--- config.mk ---
export PLATFORM = asap7
export DESIGN_NAME = pa_mag_order_pipe
export DESIGN_NICKNAME = d
export VERILOG_FILES = /design/src/rtl/pa_fp_pkg.sv /design/src/rtl/pa_mag_swap.sv /design/src/rtl/pa_mag_order_pipe.sv
export SDC_FILE = /design/constraint.sdc
export NUM_CORES = 1
export LEC_CHECK = 0
export ABC_AREA = 1
export BUFFER_PORTS_ARGS = -buffer_cell BUFx4_ASAP7_75t_R
export CORE_MARGIN = 3
export CORE_UTILIZATION = 41
export CORNER = TC
export DETAILED_ROUTE_END_ITERATION = 8
export PLACE_DENSITY = 0.65
export SKIP_LAST_GASP = 1
export SLEW_MARGIN = 40
export SYNTH_ARGS = -nofsm -noshare
export SYNTH_HDL_FRONTEND = slang
export SYNTH_SLANG_ARGS = --single-unit
--- constraint.sdc ---
# times in ps, capacitances in fF
create_clock -name clk -period 230 [get_ports clk]
set_clock_uncertainty 10 [all_clocks]
set_input_delay 23 -clock clk [delete_from_list [all_inputs] [get_ports clk]]
set_output_delay 23 -clock clk [all_outputs]
set_load 2 [all_outputs]
--- src/rtl/pa_fp_pkg.sv ---
// Shared floating-point adder definitions: default field widths, packed
// operand field offsets and the operand record type.
package pa_fp_pkg;

    localparam int unsigned DEF_EXP_W = 8;
    localparam int unsigned DEF_MAN_W = 28;
    localparam int unsigned DEF_PKT_W = 1 + DEF_EXP_W + DEF_MAN_W;

    // Field offsets inside a packed {sign, exp, mant} operand
    localparam int unsigned SIGN_BIT = DEF_PKT_W - 1;
    localparam int unsigned EXP_MSB  = DEF_PKT_W - 2;
    localparam int unsigned EXP_LSB  = DEF_MAN_W;
    localparam int unsigned MAN_MSB  = DEF_MAN_W - 1;
    localparam int unsigned MAN_LSB  = 0;

    typedef struct packed {
        logic                 sign;
        logic [DEF_EXP_W-1:0] exp;
        logic [DEF_MAN_W-1:0] mant;
    } fp_operand_t;

endpackage

--- src/rtl/pa_mag_swap.sv ---
// Magnitude swap and sign resolution for an aligned operand pair.
// Inputs : ge/eq (mant_a >= / == mant_b), sa, sb, mant_a, mant_b
// Outputs: ma_c (larger), mb_c (smaller), eff_sub_c, sr_c, zero_res_c
// Purely combinational so the single-cycle adder can reuse it.
module pa_mag_swap
    import pa_fp_pkg::*;
#(
    parameter int unsigned MAN_W = DEF_MAN_W
) (
    input  logic             ge,
    input  logic             eq,
    input  logic             sa,
    input  logic             sb,
    input  logic [MAN_W-1:0] mant_a,
    input  logic [MAN_W-1:0] mant_b,
    output logic [MAN_W-1:0] ma_c,
    output logic [MAN_W-1:0] mb_c,
    output logic             eff_sub_c,
    output logic             sr_c,
    output logic             zero_res_c
);

    always_comb begin
        ma_c       = ge ? mant_a : mant_b;
        mb_c       = ge ? mant_b : mant_a;
        eff_sub_c  = sa ^ sb;
        zero_res_c = eff_sub_c & eq;
        sr_c       = sa;
        // Exact cancellation yields +0 under round-to-nearest
        if (eff_sub_c) begin
            if (eq) begin
                sr_c = 1'b0;
            end else begin
                sr_c = ge ? sa : sb;
            end
        end
    end

endmodule

--- src/rtl/pa_mag_order_pipe.sv ---
// Two-stage magnitude-ordering pipeline for the FP adder.
// S1 captures split operand fields plus compare flags; S2 holds the
// ordered mantissas, common exponent, signs and result-sign/status flags.
// Ports: clk, rst_n; in_valid/in_ready with num_a/num_b {sign,exp,mant};
//        out_valid/out_ready with sa, sb, comp, eo, ma, mb, eff_sub, sr,
//        zero_res, align_err.
module pa_mag_order_pipe
    import pa_fp_pkg::*;
#(
    parameter  int unsigned EXP_W = DEF_EXP_W,
    parameter  int unsigned MAN_W = DEF_MAN_W,
    localparam int unsigned PKT_W = 1 + EXP_W + MAN_W
) (
    input  logic             clk,
    input  logic             rst_n,
    input  logic             in_valid,
    output logic             in_ready,
    input  logic [PKT_W-1:0] num_a,
    input  logic [PKT_W-1:0] num_b,
    output logic             out_valid,
    input  logic             out_ready,
    output logic             sa,
    output logic             sb,
    output logic             comp,
    output logic [EXP_W-1:0] eo,
    output logic [MAN_W-1:0] ma,
    output logic [MAN_W-1:0] mb,
    output logic             eff_sub,
    output logic             sr,
    output logic             zero_res,
    output logic             align_err
);

    // Input field split
    logic             a_sign, b_sign;
    logic [EXP_W-1:0] a_exp, b_exp;
    logic [MAN_W-1:0] a_man, b_man;

    assign a_sign = num_a[PKT_W-1];
    assign b_sign = num_b[PKT_W-1];
    assign a_exp  = num_a[PKT_W-2 -: EXP_W];
    assign b_exp  = num_b[PKT_W-2 -: EXP_W];
    assign a_man  = num_a[MAN_W-1:0];
    assign b_man  = num_b[MAN_W-1:0];

    // S1 state
    logic             s1_valid;
    logic             s1_sa, s1_sb;
    logic [EXP_W-1:0] s1_ea;
    logic [MAN_W-1:0] s1_ma, s1_mb;
    logic             s1_ge, s1_eq, s1_xerr;

    logic s2_adv, s1_adv;

    // Advance chain depends only on registered valids and out_ready
    assign s2_adv    = !out_valid || out_ready;
    assign s1_adv    = !s1_valid || s2_adv;
    assign in_ready  = s1_adv;

    // S1: capture operands and compare flags
    always_ff @(posedge clk or negedge rst_n) begin
        if (!rst_n) begin
            s1_valid <= 1'b0;
            s1_sa    <= 1'b0;
            s1_sb    <= 1'b0;
            s1_ea    <= '0;
            s1_ma    <= '0;
            s1_mb    <= '0;
            s1_ge    <= 1'b0;
            s1_eq    <= 1'b0;
            s1_xerr  <= 1'b0;
        end else if (s1_adv) begin
            s1_valid <= in_valid;
            if (in_valid) begin
                s1_sa   <= a_sign;
                s1_sb   <= b_sign;
                s1_ea   <= a_exp;
                s1_ma   <= a_man;
                s1_mb   <= b_man;
                s1_ge   <= (a_man >= b_man);
                s1_eq   <= (a_man == b_man);
                s1_xerr <= (a_exp != b_exp);
            end
        end
    end

    // S2 combinational ordering
    logic [MAN_W-1:0] sw_ma, sw_mb;
    logic             sw_eff_sub, sw_sr, sw_zero_res;

    pa_mag_swap #(
        .MAN_W (MAN_W)
    ) u_swap (
        .ge         (s1_ge),
        .eq         (s1_eq),
        .sa         (s1_sa),
        .sb         (s1_sb),
        .mant_a     (s1_ma),
        .mant_b     (s1_mb),
        .ma_c       (sw_ma),
        .mb_c       (sw_mb),
        .eff_sub_c  (sw_eff_sub),
        .sr_c       (sw_sr),
        .zero_res_c (sw_zero_res)
    );

    // S2: output register; holds while downstream stalls
    always_ff @(posedge clk or negedge rst_n) begin
        if (!rst_n) begin
            out_valid <= 1'b0;
            sa        <= 1'b0;
            sb        <= 1'b0;
            comp      <= 1'b0;
            eo        <= '0;
            ma        <= '0;
            mb        <= '0;
            eff_sub   <= 1'b0;
            sr        <= 1'b0;
            zero_res  <= 1'b0;
            align_err <= 1'b0;
        end else if (s2_adv) begin
            out_valid <= s1_valid;
            if (s1_valid) begin
                sa        <= s1_sa;
                sb        <= s1_sb;
                comp      <= s1_ge;
                eo        <= s1_ea;
                ma        <= sw_ma;
                mb        <= sw_mb;
                eff_sub   <= sw_eff_sub;
                sr        <= sw_sr;
                zero_res  <= sw_zero_res;
                align_err <= s1_xerr;
            end
        end
    end

endmodule

* Word level (Yosys, flattened, before mapping)
Index checks and enable logic that the tools add are counted.
** Storage, ports and cells
- Word-level logic and storage cells :: 36
- Output and inout port bits :: 73
- Register bits :: 142
** Operators by class
- Mux-type cells :: 5
- Equality and inequality tests :: 2
- Reductions and logical operators :: 6
- Bitwise operators :: 2
- Magnitude comparators :: 1
** Operators by type and width (number)
- 28-bit two-way mux :: 2
- 28-bit == test :: 1
- 28-bit >= comparator :: 1
- 8-bit != test :: 1
- 2-bit AND reduction :: 2
- 1-bit two-way mux :: 3
- 1-bit zero test :: 2
- 1-bit logical OR :: 2
- 1-bit bitwise AND :: 1
- 1-bit bitwise XOR :: 1

* Logic depth before layout (Yosys ltp)
Gate-level depths: netlist of run 1.
- Depth after elaboration :: 4
- Mapped depth :: 9
- Mapped depth without buffers :: 9

* By module
From an unflattened synthesis of run 1, not the netlist that was laid out.
** Unflattened totals
- Cell total of the unflattened synthesis :: 929
- Area, all modules :: 120.635 µm²
** Modules (own cells, without submodules)
- pa_mag_order_pipe :: cells each 765, area an instance 105.443 µm², seq. area each 53.829 µm², times used 1
- pa_mag_swap :: cells each 164, area an instance 15.192 µm², seq. area each 0.000 µm², times used 1

* Worst setup path after synthesis of run 1
No wires, ideal clock.
- Path type :: register to register
- From :: reg out_valid
- To :: reg s1_eq
- Setup slack :: -6.6 ps
- Setup time :: 18.8 ps
- Arrival :: 207.9 ps
- Stages on the path, launching flop included :: 8
- Data required time :: 201.2 ps
- Period minus slack after synthesis :: 236.6 ps
- Path through :: DFFASRHQNx1 -> NOR2x2 -> AOI21x1 -> BUFx6f -> INVx2 -> AO21x1 -> NOR3x1 -> AO21x2
** On the way
- Cells in the longest elaborated chain, start to end :: 4
** RTL lines
- start: declaration :: line pa_mag_order_pipe.sv:20 : output logic out_valid,
- start signal: assignment :: line pa_mag_order_pipe.sv:122 : out_valid <= s1_valid;
- 1-bit zero test :: line pa_mag_order_pipe.sv:56 : assign s2_adv = !out_valid || out_ready;
- 1-bit logical OR :: line pa_mag_order_pipe.sv:56
- 1-bit logical OR :: line pa_mag_order_pipe.sv:57 : assign s1_adv = !s1_valid || s2_adv;
- 2-bit AND reduction (no source line)
- end signal: assignment :: line pa_mag_order_pipe.sv:81 : s1_eq <= (a_man == b_man);
- end: declaration :: line pa_mag_order_pipe.sv:51 : logic s1_ge, s1_eq, s1_xerr;
No other way between the ends.
A chain may end at the register's enable or synchronous reset.

* Worst setup path after layout of run 1
- From :: reg out_valid
- To :: reg mb[19]
** On the way
- Cells in the longest elaborated chain, start to end :: 3
** RTL lines
- 1-bit zero test :: line pa_mag_order_pipe.sv:56
- 1-bit logical OR :: line pa_mag_order_pipe.sv:56
- 2-bit AND reduction (no source line)
- end signal: assignment :: line pa_mag_order_pipe.sv:129 : mb <= sw_mb;
- end: declaration :: line pa_mag_order_pipe.sv:27 : output logic [MAN_W-1:0] mb,
No other way between the ends.

==> run_results.csv, run 1 <==
group,metric,value,unit
power,seq_power_share,0.342,
floorplan,ios,151,
finish,mostFrequentLayoutCell,"BUFx2",
synthesis,ys_types,25,
timing,tightest_slew,172,ps
clock_tree,tritoncts,"done",
global_routing,grt_overflow,0,
route,drcViolationCount,0,
timing,finalWorstSetupSlack,-32.5,ps
placed_design,dpl.hpwl,1.97,mm
power,power_frac_comb,0.383,
power,p_clk_frac,0.275,
global_routing,grt_pass1_wl,4.33,mm
clock_tree,cts_sinks,142,
critical_path,critPathLaunchType,"flop",
clock_tree,cts-buffers-inserted,17,
critical_path,rr_endpoint,"mb[19]$_DFFE_PN0P_",
finish,fin_nets,1452,
finish,drive_above_1_share,0.448,
placed_design,place.gp.congestion,0.534,
global_routing,grt_usage,0.0665,
synthesis,netlist_instances,832,
timing,fin_crit_sh,1.14,
clock_tree,htreeDepth,4,
route,m2_length,1.01,mm
floorplan,core.rowCount,60,
placed_design,dp_cells,1233,
timing,hold_violations,0,
timing,final-max-slew-violation-count,0,
timing,holdWs,4.50,ps
critical_path,cp_max_fo,13,
synthesis,syn_avg_cell_area,0.136,um^2
timing,fmax,3810,MHz
finish,layout_common_cells,"BUFx2, INVx1, BUFx4, DFFASRHQNx1, TIEHIx1",
floorplan,core-area,269,um^2
placed_design,placed_cell_area,138,um^2
finish,final_area,167,um^2
critical_path,critPathKind,"reg2reg",
route,ant_nets,0,
synthesis,synth-seq-cells,142,
critical_path,r2r_slack,-33,ps
critical_path,worstReg2RegStart,"out_valid$_DFFE_PN0P_",
run_status,violations,"setup timing",
power,p_int,0.00172,W
finish,instances_no_fill,1507,
route,vias,8791,
finish,area_delta_synth_final,47.0,%
timing,slew_headroom,0.462,
floorplan,die_height,22.6,um
critical_path,r2r_cells,7,
power,net-switching-power,0.000859,W
route,wl_per_cell,1.90,um
route,viasPerCell,5.83,
synthesis,synth.cell_area,113,um^2
placed_design,port_buffers,150,
clock_tree,cts.path.max_buffers,2,
placed_design,dp_slack,-5.03,ps
power,power.leakage,122,nW
critical_path,endpoint_kind,"flop",
power,switching_share,0.333,
route,wl_m3,1.40,mm
clock_tree,clock_latency,85,ps
synthesis,yosysWarnings,1,
finish,diodes,0,
floorplan,die_area,512,um^2
clock_tree,cts-root-buf,"BUFx4",
route,wl,2.87,mm
power,power.total,0.00258,W
synthesis,ys_seq_area_frac,0.475,
timing,fin_crit,263,ps
global_routing,grt_max_degree,41,
power,vdd_ir_drop_max,7560,uV
floorplan,chipWidth,22.6,um
route,dr.pass1.iters,4,
timing,rsz0062_at_grt,"yes",
timing,setup_viol,142,
global_routing,first_global_vias,8315,
run_status,status,"finished, violations left",
flow_run,maxCapViolations,0,
route,dr_wl_m4,305,um
hold_path,hp-class,"in2async",
floorplan,start_util,0.422,
route,drt_iter0_drc,152,
critical_path,required,297,ps
power,p_per_area,15500,nW/um^2
critical_path,critPathArrivalTime,329,ps
clock_tree,clk_pin_slew_worst_paths,17,ps
-- power by group through the flow --
stage | registers, W | logic (W) | clock network (W)
2_1_floorplan | 0.000885 | 0.000566 | 0
3_5_place_dp | 0.000893 | 0.000859 | 0
6_report | 0.000882 | 0.000986 | 0.000709
4_1_cts | 0.000880 | 0.000950 | 0.000716
5_1_grt | 0.000890 | 0.00104 | 0.000737
3_3_place_gp | 0.000892 | 0.000853 | 0
-- through the flow --
stage,setup TNS [ps],util
detailed placement,-138,0.514
CTS,-2561,0.603
global placement,-19.0,0.514
finish,-3082,0.621
floorplan,-238,-
global route,-3905,0.621
-- registers in the layout, indices dropped and copies added, names as in the netlist, 8 cells and up --
| signal | count |
|---|---|
| s1_ea | 8 |
| s1_mb | 28 |
| s1_ma | 28 |
| ma | 28 |
| eo | 8 |
| mb | 28 |
-- how the worst max path moves through the flow --
stage | startpoint | endpoint
finish | out_valid$_DFFE_PN0P_ | mb[19]$_DFFE_PN0P_
global route | out_valid$_DFFE_PN0P_ | in_ready
CTS | out_valid$_DFFE_PN0P_ | in_ready
detailed placement | out_valid$_DFFE_PN0P_ | s1_ma[12]$_DFFE_PN0P_
global placement | s1_valid$_DFFE_PN0P_ | s1_eq$_DFFE_PN0P_
floorplan | out_valid$_DFFE_PN0P_ | mb[2]$_DFFE_PN0P_
-- layer usage --
| layer | track usage | up-vias |
|---|---|---|
| M7 | 0 | - |
| M6 | 0 | 2 |
| M5 | 0.0274 | 2 |
| M4 | 0.0307 | 112 |
| M3 | 0.135 | 420 |
| M2 | 0.133 | 4728 |
| M1 | - | 3527 |
-- logic make-up after synthesis --
group | synth area share
other cells | 0.000386
simple gates | 0.166
compound gates | 0.206
buf+inv | 0.107
xor+xnor | 0.0467
flops | 0.475
-- critical path: stages, from the launching register on --
cell and delay, ps:
DFFASRHQNx1 71, NOR2x2 19, BUFx6f 21, NOR2x2 16, BUFx6f 27, BUFx12f 20, OA211x2 38, AO21x2 25
-- repair_timing --
item                       4_1_cts  5_1_grt
gates cloned                     6        9
hold buffers                   213        0
pin swaps                        3        8
hold endpoints to repair       139        0
setup endpoints to repair      109      148
setup buffers                    7       10
gates resized for setup         30       56
-- Yosys cell counts --
| library cell | n | area share |
|---|---|---|
| AOI21x1 | 15 | 0.015 |
| DFFASRHQNx1 | 142 | 0.47 |
| BUFx3 | 4 | 0.0031 |
| OA211x2 | 56 | 0.058 |
| AOI22x1 | 3 | 0.0039 |
| INVx1 | 171 | 0.066 |
| XOR2x2 | 7 | 0.0099 |
| INVx2 | 3 | 0.0015 |
| AO22x1 | 1 | 0.0012 |
| XNOR2x2 | 26 | 0.037 |
| TIEHIx1 | 1 | 0.00039 |
| AND5x1 | 1 | 0.0010 |
| AO21x2 | 53 | 0.048 |
| AND2x2 | 2 | 0.0015 |
| NOR3x1 | 1 | 0.0014 |
| AND4x1 | 1 | 0.00090 |
| NAND2x1 | 94 | 0.073 |
| AND3x1 | 1 | 0.00077 |
| BUFx12f | 2 | 0.0046 |
| OAI21x1 | 12 | 0.012 |
| AO21x1 | 88 | 0.068 |
| BUFx6f | 13 | 0.017 |
| BUFx2 | 23 | 0.015 |
| NOR2x2 | 2 | 0.0026 |
| NOR2x1 | 110 | 0.085 |
-- area by class of cell --
cell class	count	area, um^2
Fill cell	1393	102
Sequential cell	142	53.8
Multi-Input combinational cell	473	48.4
Timing Repair Buffer	424	41.2
Inverter	174	7.74
Tie cell	142	6.21
Clock buffer	20	3.89
Tap cell	120	3.50
Clock inverter	12	1.85
No activity file was read; power rests on OpenSTA's default activity.
==> run 2: changes to the inputs <==
TNS_END_PERCENT = 50   (was not set)
==> run_results.csv, run 2 (synthesis gave the netlist of run 1 again) <==
group,metric,value,unit
run_status,status,"finished, violations left",
run_status,violations,"setup timing",
critical_path,worst_path_max_delay_cell,"DFFASRHQNx1",
global_routing,grt_util_m4,0.0390,
placed_design,dpl.hpwl,1.97,mm
clock_tree,clock_latency,85,ps
timing,slew_headroom,0.618,
critical_path,cp_max_fo,5,
finish,drive_above_1_share,0.445,
route,dr.pass1.iters,4,
floorplan,die_area,512,um^2
floorplan,start_util,0.422,
route,wl,2.89,mm
clock_tree,cts-buffers-inserted,17,
timing,holdWs,5.60,ps
floorplan,die_height,22.6,um
route,viasPerCell,5.91,
route,vias,8866,
timing,fmax,3900,MHz
global_routing,first_global_vias,8282,
timing,tightest_slew,122,ps
timing,hold_violations,0,
placed_design,dp_slack,-8.03,ps
global_routing,grt_max_degree,35,
floorplan,ios,151,
clock_tree,htreeDepth,4,
critical_path,cp_top_family,"flip-flops",
global_routing,grtUsagem2,0.136,
global_routing,grtUsagem3,0.124,
floorplan,chipWidth,22.6,um
clock_tree,cts-root-buf,"BUFx4",
clock_tree,tritoncts,"done",
power,power.leakage,119,nW
floorplan,core.rowCount,60,
route,drcViolationCount,0,
clock_tree,clk_pin_slew_worst_paths,16,ps
clock_tree,cts.path.max_buffers,2,
critical_path,critPathArrivalTime,311,ps
finish,mostFrequentLayoutCell,"BUFx2",
finish,layout_common_cells,"BUFx2, INVx1, BUFx4, DFFASRHQNx1, TIEHIx1",
critical_path,critPathKind,"reg2reg",
floorplan,core-area,269,um^2
route,drt_iter0_drc,210,
placed_design,port_buffers,150,
critical_path,cpPeakStageDelay,68,ps
critical_path,path_buf_inv,3,
critical_path,cpMostUsedCell,"BUFx6f",
clock_tree,cts_sinks,142,
timing,final-max-slew-violation-count,0,
critical_path,path_cells,"NOR2x2 > BUFx6f > AOI21x1 > BUFx6f > INVx3 > AO21x1 > NOR3x1 > AO21x2",
route,wl_per_cell,1.92,um
finish,diodes,0,
global_routing,grt_usage,0.0669,
timing,fin_crit,257,ps
route,ant_nets,0,
global_routing,grt-busiest-layer,"M2",
hold_path,hp-class,"in2reg",
flow_run,maxCapViolations,0,
power,vdd_ir_drop_max,7590,uV
timing,setup_viol,139,
timing,rsz0062_at_grt,"yes",
critical_path,endpoint_kind,"flop",
finish,area_delta_synth_final,44.7,%
timing,fin_crit_sh,1.12,
global_routing,grt_pass1_wl,4.33,mm
global_routing,grt_overflow,0,
finish,fin_nets,1446,
placed_design,place.gp.congestion,0.535,
critical_path,critPathLaunchType,"flop",
critical_path,required,284,ps
timing,finalWorstSetupSlack,-26.5,ps
power,p_per_area,15600,nW/um^2
[run 2: path summary, 6_finish.rpt]
check	startpoint	to	slack (ps)	depth (start not counted)
setup reg to reg	out_valid$_DFFE_PN0P_	s1_eq$_DFFE_PN0P_	-27	8
max in group asynchronous	rst_n	mb[27]$_DFFE_PN0P_	99	6
min in group asynchronous	rst_n	s1_mb[4]$_DFFE_PN0P_	6	5
setup / recovery	out_valid$_DFFE_PN0P_	s1_eq$_DFFE_PN0P_	-27	8
hold / removal	num_b[29]	s1_xerr$_DFFE_PN0P_	6	4
hold reg to reg	s1_xerr$_DFFE_PN0P_	s1_xerr$_DFFE_PN0P_	57	1
[run 2: power breakdown]
group | internal, W | total (W) | leakage [nW] | switching (W)
sequential | 0.000797 | 0.000884 | 24.4 | 0.0000869
clock | 0.000423 | 0.000719 | 7.49 | 0.000296
combinational | 0.000526 | 0.000961 | 87.4 | 0.000435
total | 0.00175 | 0.00256 | 119 | 0.000818
[run 2: area by class of cell]
type / count / area [um^2]
Fill cell: 1373 / 104
Sequential cell: 142 / 53.8
Multi-Input combinational cell: 473 / 48.3
Timing Repair Buffer: 418 / 39.4
Inverter: 174 / 7.73
Tie cell: 142 / 6.21
Clock buffer: 24 / 4.61
Tap cell: 120 / 3.50
Clock inverter: 6 / 0.569
[run 2: timing repair]
action,4_1_cts,5_1_grt
pin swaps,3,6
endpoints found under the setup margin,131,145
hold endpoints to repair,208,1
gates resized for setup,18,44
cloned,6,5
setup buffers,7,7
hold buffers,212,1
[run 2: worst reg2reg max path: stages, from the launching register on]
cell	delay (ps)
DFFASRHQNx1	68
NOR2x2	17
BUFx6f	20
AOI21x1	24
BUFx6f	30
INVx3	10
AO21x1	25
NOR3x1	11
AO21x2	21
[run 2: metrics by stage]
stage	TNS [ps]	utilization	area [um^2]	total power (W)	instances
6_report	-2513	0.611	164	0.00256	1499
4_1_cts	-2436	0.599	161	0.00255	1487
3_3_place_gp	-68.7	0.515	138	0.00175	1233
5_1_grt	-3580	0.611	164	0.00266	1499
2_1_floorplan	-239	-	120	0.00145	973
3_5_place_dp	-262	0.515	138	0.00176	1233
[run 2: routing by layer]
layer	vias to the layer above	wire [um]
M1	3513	-
M4	103	353
M6	4	0
M3	423	1290
M2	4819	1030
M5	4	207
M7	-	0
==> run 3: changes to the inputs <==
--- a/constraint.sdc
+++ b/constraint.sdc
@@ -4,3 +4,3 @@
 set_input_delay 23 -clock clk [delete_from_list [all_inputs] [get_ports clk]]
 set_output_delay 23 -clock clk [all_outputs]
-set_load 2 [all_outputs]
+set_load 1 [all_outputs]
==> run_results.csv, run 3 (synthesis gave the netlist of run 1 again) <==
group,metric,value,unit
run_status,status,"finished, violations left",
run_status,violations,"setup timing",
global_routing,grt_overflow,0,
power,p_per_area,15400,nW/um^2
placed_design,dp_cells,1233,
timing,holdWs,4.47,ps
timing,fmax,3890,MHz
placed_design,dpl.hpwl,1.97,mm
critical_path,worst_path_max_delay_cell,"DFFASRHQNx1",
timing,setup_viol,139,
timing,tightest_slew,122,ps
power,p_int,0.00175,W
clock_tree,cts_sinks,142,
critical_path,required,296,ps
flow_run,maxCapViolations,0,
hold_path,hp-class,"in2reg",
route,viasPerCell,5.85,
finish,instances_no_fill,1498,
critical_path,critPathKind,"reg2reg",
power,net-switching-power,0.000778,W
finish,fin_nets,1445,
critical_path,cpMostUsedCell,"BUFx6f",
floorplan,core.rowCount,60,
clock_tree,clock_latency,85,ps
route,wl,2.86,mm
floorplan,chipWidth,22.6,um
global_routing,grt_max_degree,35,
timing,slew_headroom,0.618,
route,drcViolationCount,0,
clock_tree,clk_pin_slew_worst_paths,17,ps
power,vdd_ir_drop_max,7390,uV
route,ant_nets,0,
finish,multiInputGateArea,48.1,um^2
global_routing,grt_usage,0.0662,
floorplan,die_area,512,um^2
placed_design,placed_cell_area,138,um^2
clock_tree,cts.path.max_buffers,2,
power,power.leakage,119,nW
route,dr.pass1.iters,4,
clock_tree,cts-buffers-inserted,17,
clock_tree,cts-root-buf,"BUFx4",
finish,final_area,164,um^2
timing,hold_violations,0,
finish,mostFrequentLayoutCell,"BUFx2",
timing,finalWorstSetupSlack,-27.0,ps
route,wl_per_cell,1.91,um
finish,seqCellArea,53.8,um^2
timing,rsz0062_at_grt,"yes",
placed_design,dp_slack,-8.03,ps
clock_tree,htreeDepth,4,
finish,fillers,1373,
timing,final-max-slew-violation-count,0,
critical_path,critPathArrivalTime,323,ps
critical_path,path_cells,"NOR2x2 > BUFx6f > NOR2x2 > BUFx6f > BUFx6f > OA211x2 > AO21x2",
floorplan,core-area,269,um^2
critical_path,cp_max_fo,7,
timing,fin_crit,257,ps
power,switching_share,0.308,
placed_design,port_buffers,150,
placed_design,place.gp.congestion,0.535,
floorplan,ios,151,
timing,fin_crit_sh,1.12,
finish,drive_above_1_share,0.442,
critical_path,endpoint_kind,"flop",
global_routing,grt_pass1_wl,4.29,mm
route,drt_iter0_drc,212,
floorplan,die_height,22.6,um
floorplan,start_util,0.422,
finish,diodes,0,
critical_path,cp_top_family,"flip-flops",
finish,layout_common_cells,"BUFx2, INVx1, BUFx4, DFFASRHQNx1, TIEHIx1",
timing,totalNegativeSetupSlack,-2439,ps
power,p_clk_frac,0.284,
critical_path,critPathLaunchType,"flop",
power,power_frac_comb,0.366,
global_routing,first_global_vias,8223,
power,seq_power_share,0.350,
finish,area_delta_synth_final,44.6,%
route,vias,8764,
critical_path,path_buf_inv,3,
critical_path,cpPeakStageDelay,70,ps
clock_tree,tritoncts,"done",
## run 3: cell count changes in the layout (fill, tap and decap cells not counted), sizes merged
| cell | before | now |
|---|---|---|
| BUF | 442 | 441 |
## run 3: area by class of cell
| cell class | count | area share |
|---|---|---|
| sequential | 142 | 0.328 |
| multi-input combinational | 473 | 0.293 |
| timing repair buffer | 417 | 0.241 |
| inverter | 174 | 0.0472 |
| tie | 142 | 0.0379 |
| clock buffer | 24 | 0.0281 |
| tap | 120 | 0.0213 |
| clock inverter | 6 | 0.00347 |
## run 3: metal layers
layer / vias up / track usage / routed length (um) / share of wire
M6: 4 / 0 / 0 / 0
M4: 98 / 0.0390 / 349 / 0.12
M1: 3511 / - / - / -
M5: 4 / 0.0315 / 201 / 0.070
M3: 404 / 0.123 / 1290 / 0.45
M2: 4743 / 0.134 / 1020 / 0.36
M7: - / 0 / 0 / 0
## run 3: path summary, 6_finish.rpt
path	startpoint	end	slack [ps]	depth (start not counted)
max in group asynchronous	rst_n	mb[27]$_DFFE_PN0P_	99	6
hold / removal	num_b[29]	s1_xerr$_DFFE_PN0P_	4	4
min in group asynchronous	rst_n	s1_mb[23]$_DFFE_PN0P_	6	5
setup reg to reg	out_valid$_DFFE_PN0P_	mb[13]$_DFFE_PN0P_	-27	7
setup / recovery	out_valid$_DFFE_PN0P_	mb[13]$_DFFE_PN0P_	-27	7
hold reg to reg	s1_xerr$_DFFE_PN0P_	s1_xerr$_DFFE_PN0P_	57	1
## run 3: power by group through the flow
stage          clock network [W]  registers (W)  logic [W]
2_1_floorplan                  0       0.000885   0.000528
3_3_place_gp                   0       0.000893   0.000819
3_5_place_dp                   0       0.000894   0.000824
4_1_cts                 0.000726       0.000881   0.000905
5_1_grt                 0.000749       0.000891   0.000979
6_report                0.000718       0.000883   0.000923
## run 3: worst reg2reg max path: cells and delay by family, from the launching register on
family / cells / stage delay, ps
buf+inv: 3 / 68
flops: 1 / 70
simple gates: 2 / 39
compound gates: 2 / 61
## run 3: through the flow
stage / total power (W) / utilization
floorplan: 0.00141 / -
global placement: 0.00171 / 0.515
detailed placement: 0.00172 / 0.515
CTS: 0.00251 / 0.599
global route: 0.00262 / 0.611
finish: 0.00252 / 0.611
## run 3: timing repair
item / CTS / global route
endpoints found under the hold margin: 208 / 1
setup buffers: 8 / 8
endpoints found under the setup margin: 131 / 144
pin swaps: 4 / 7
hold buffers: 212 / 1
resized for setup: 18 / 45
gates cloned: 3 / 6
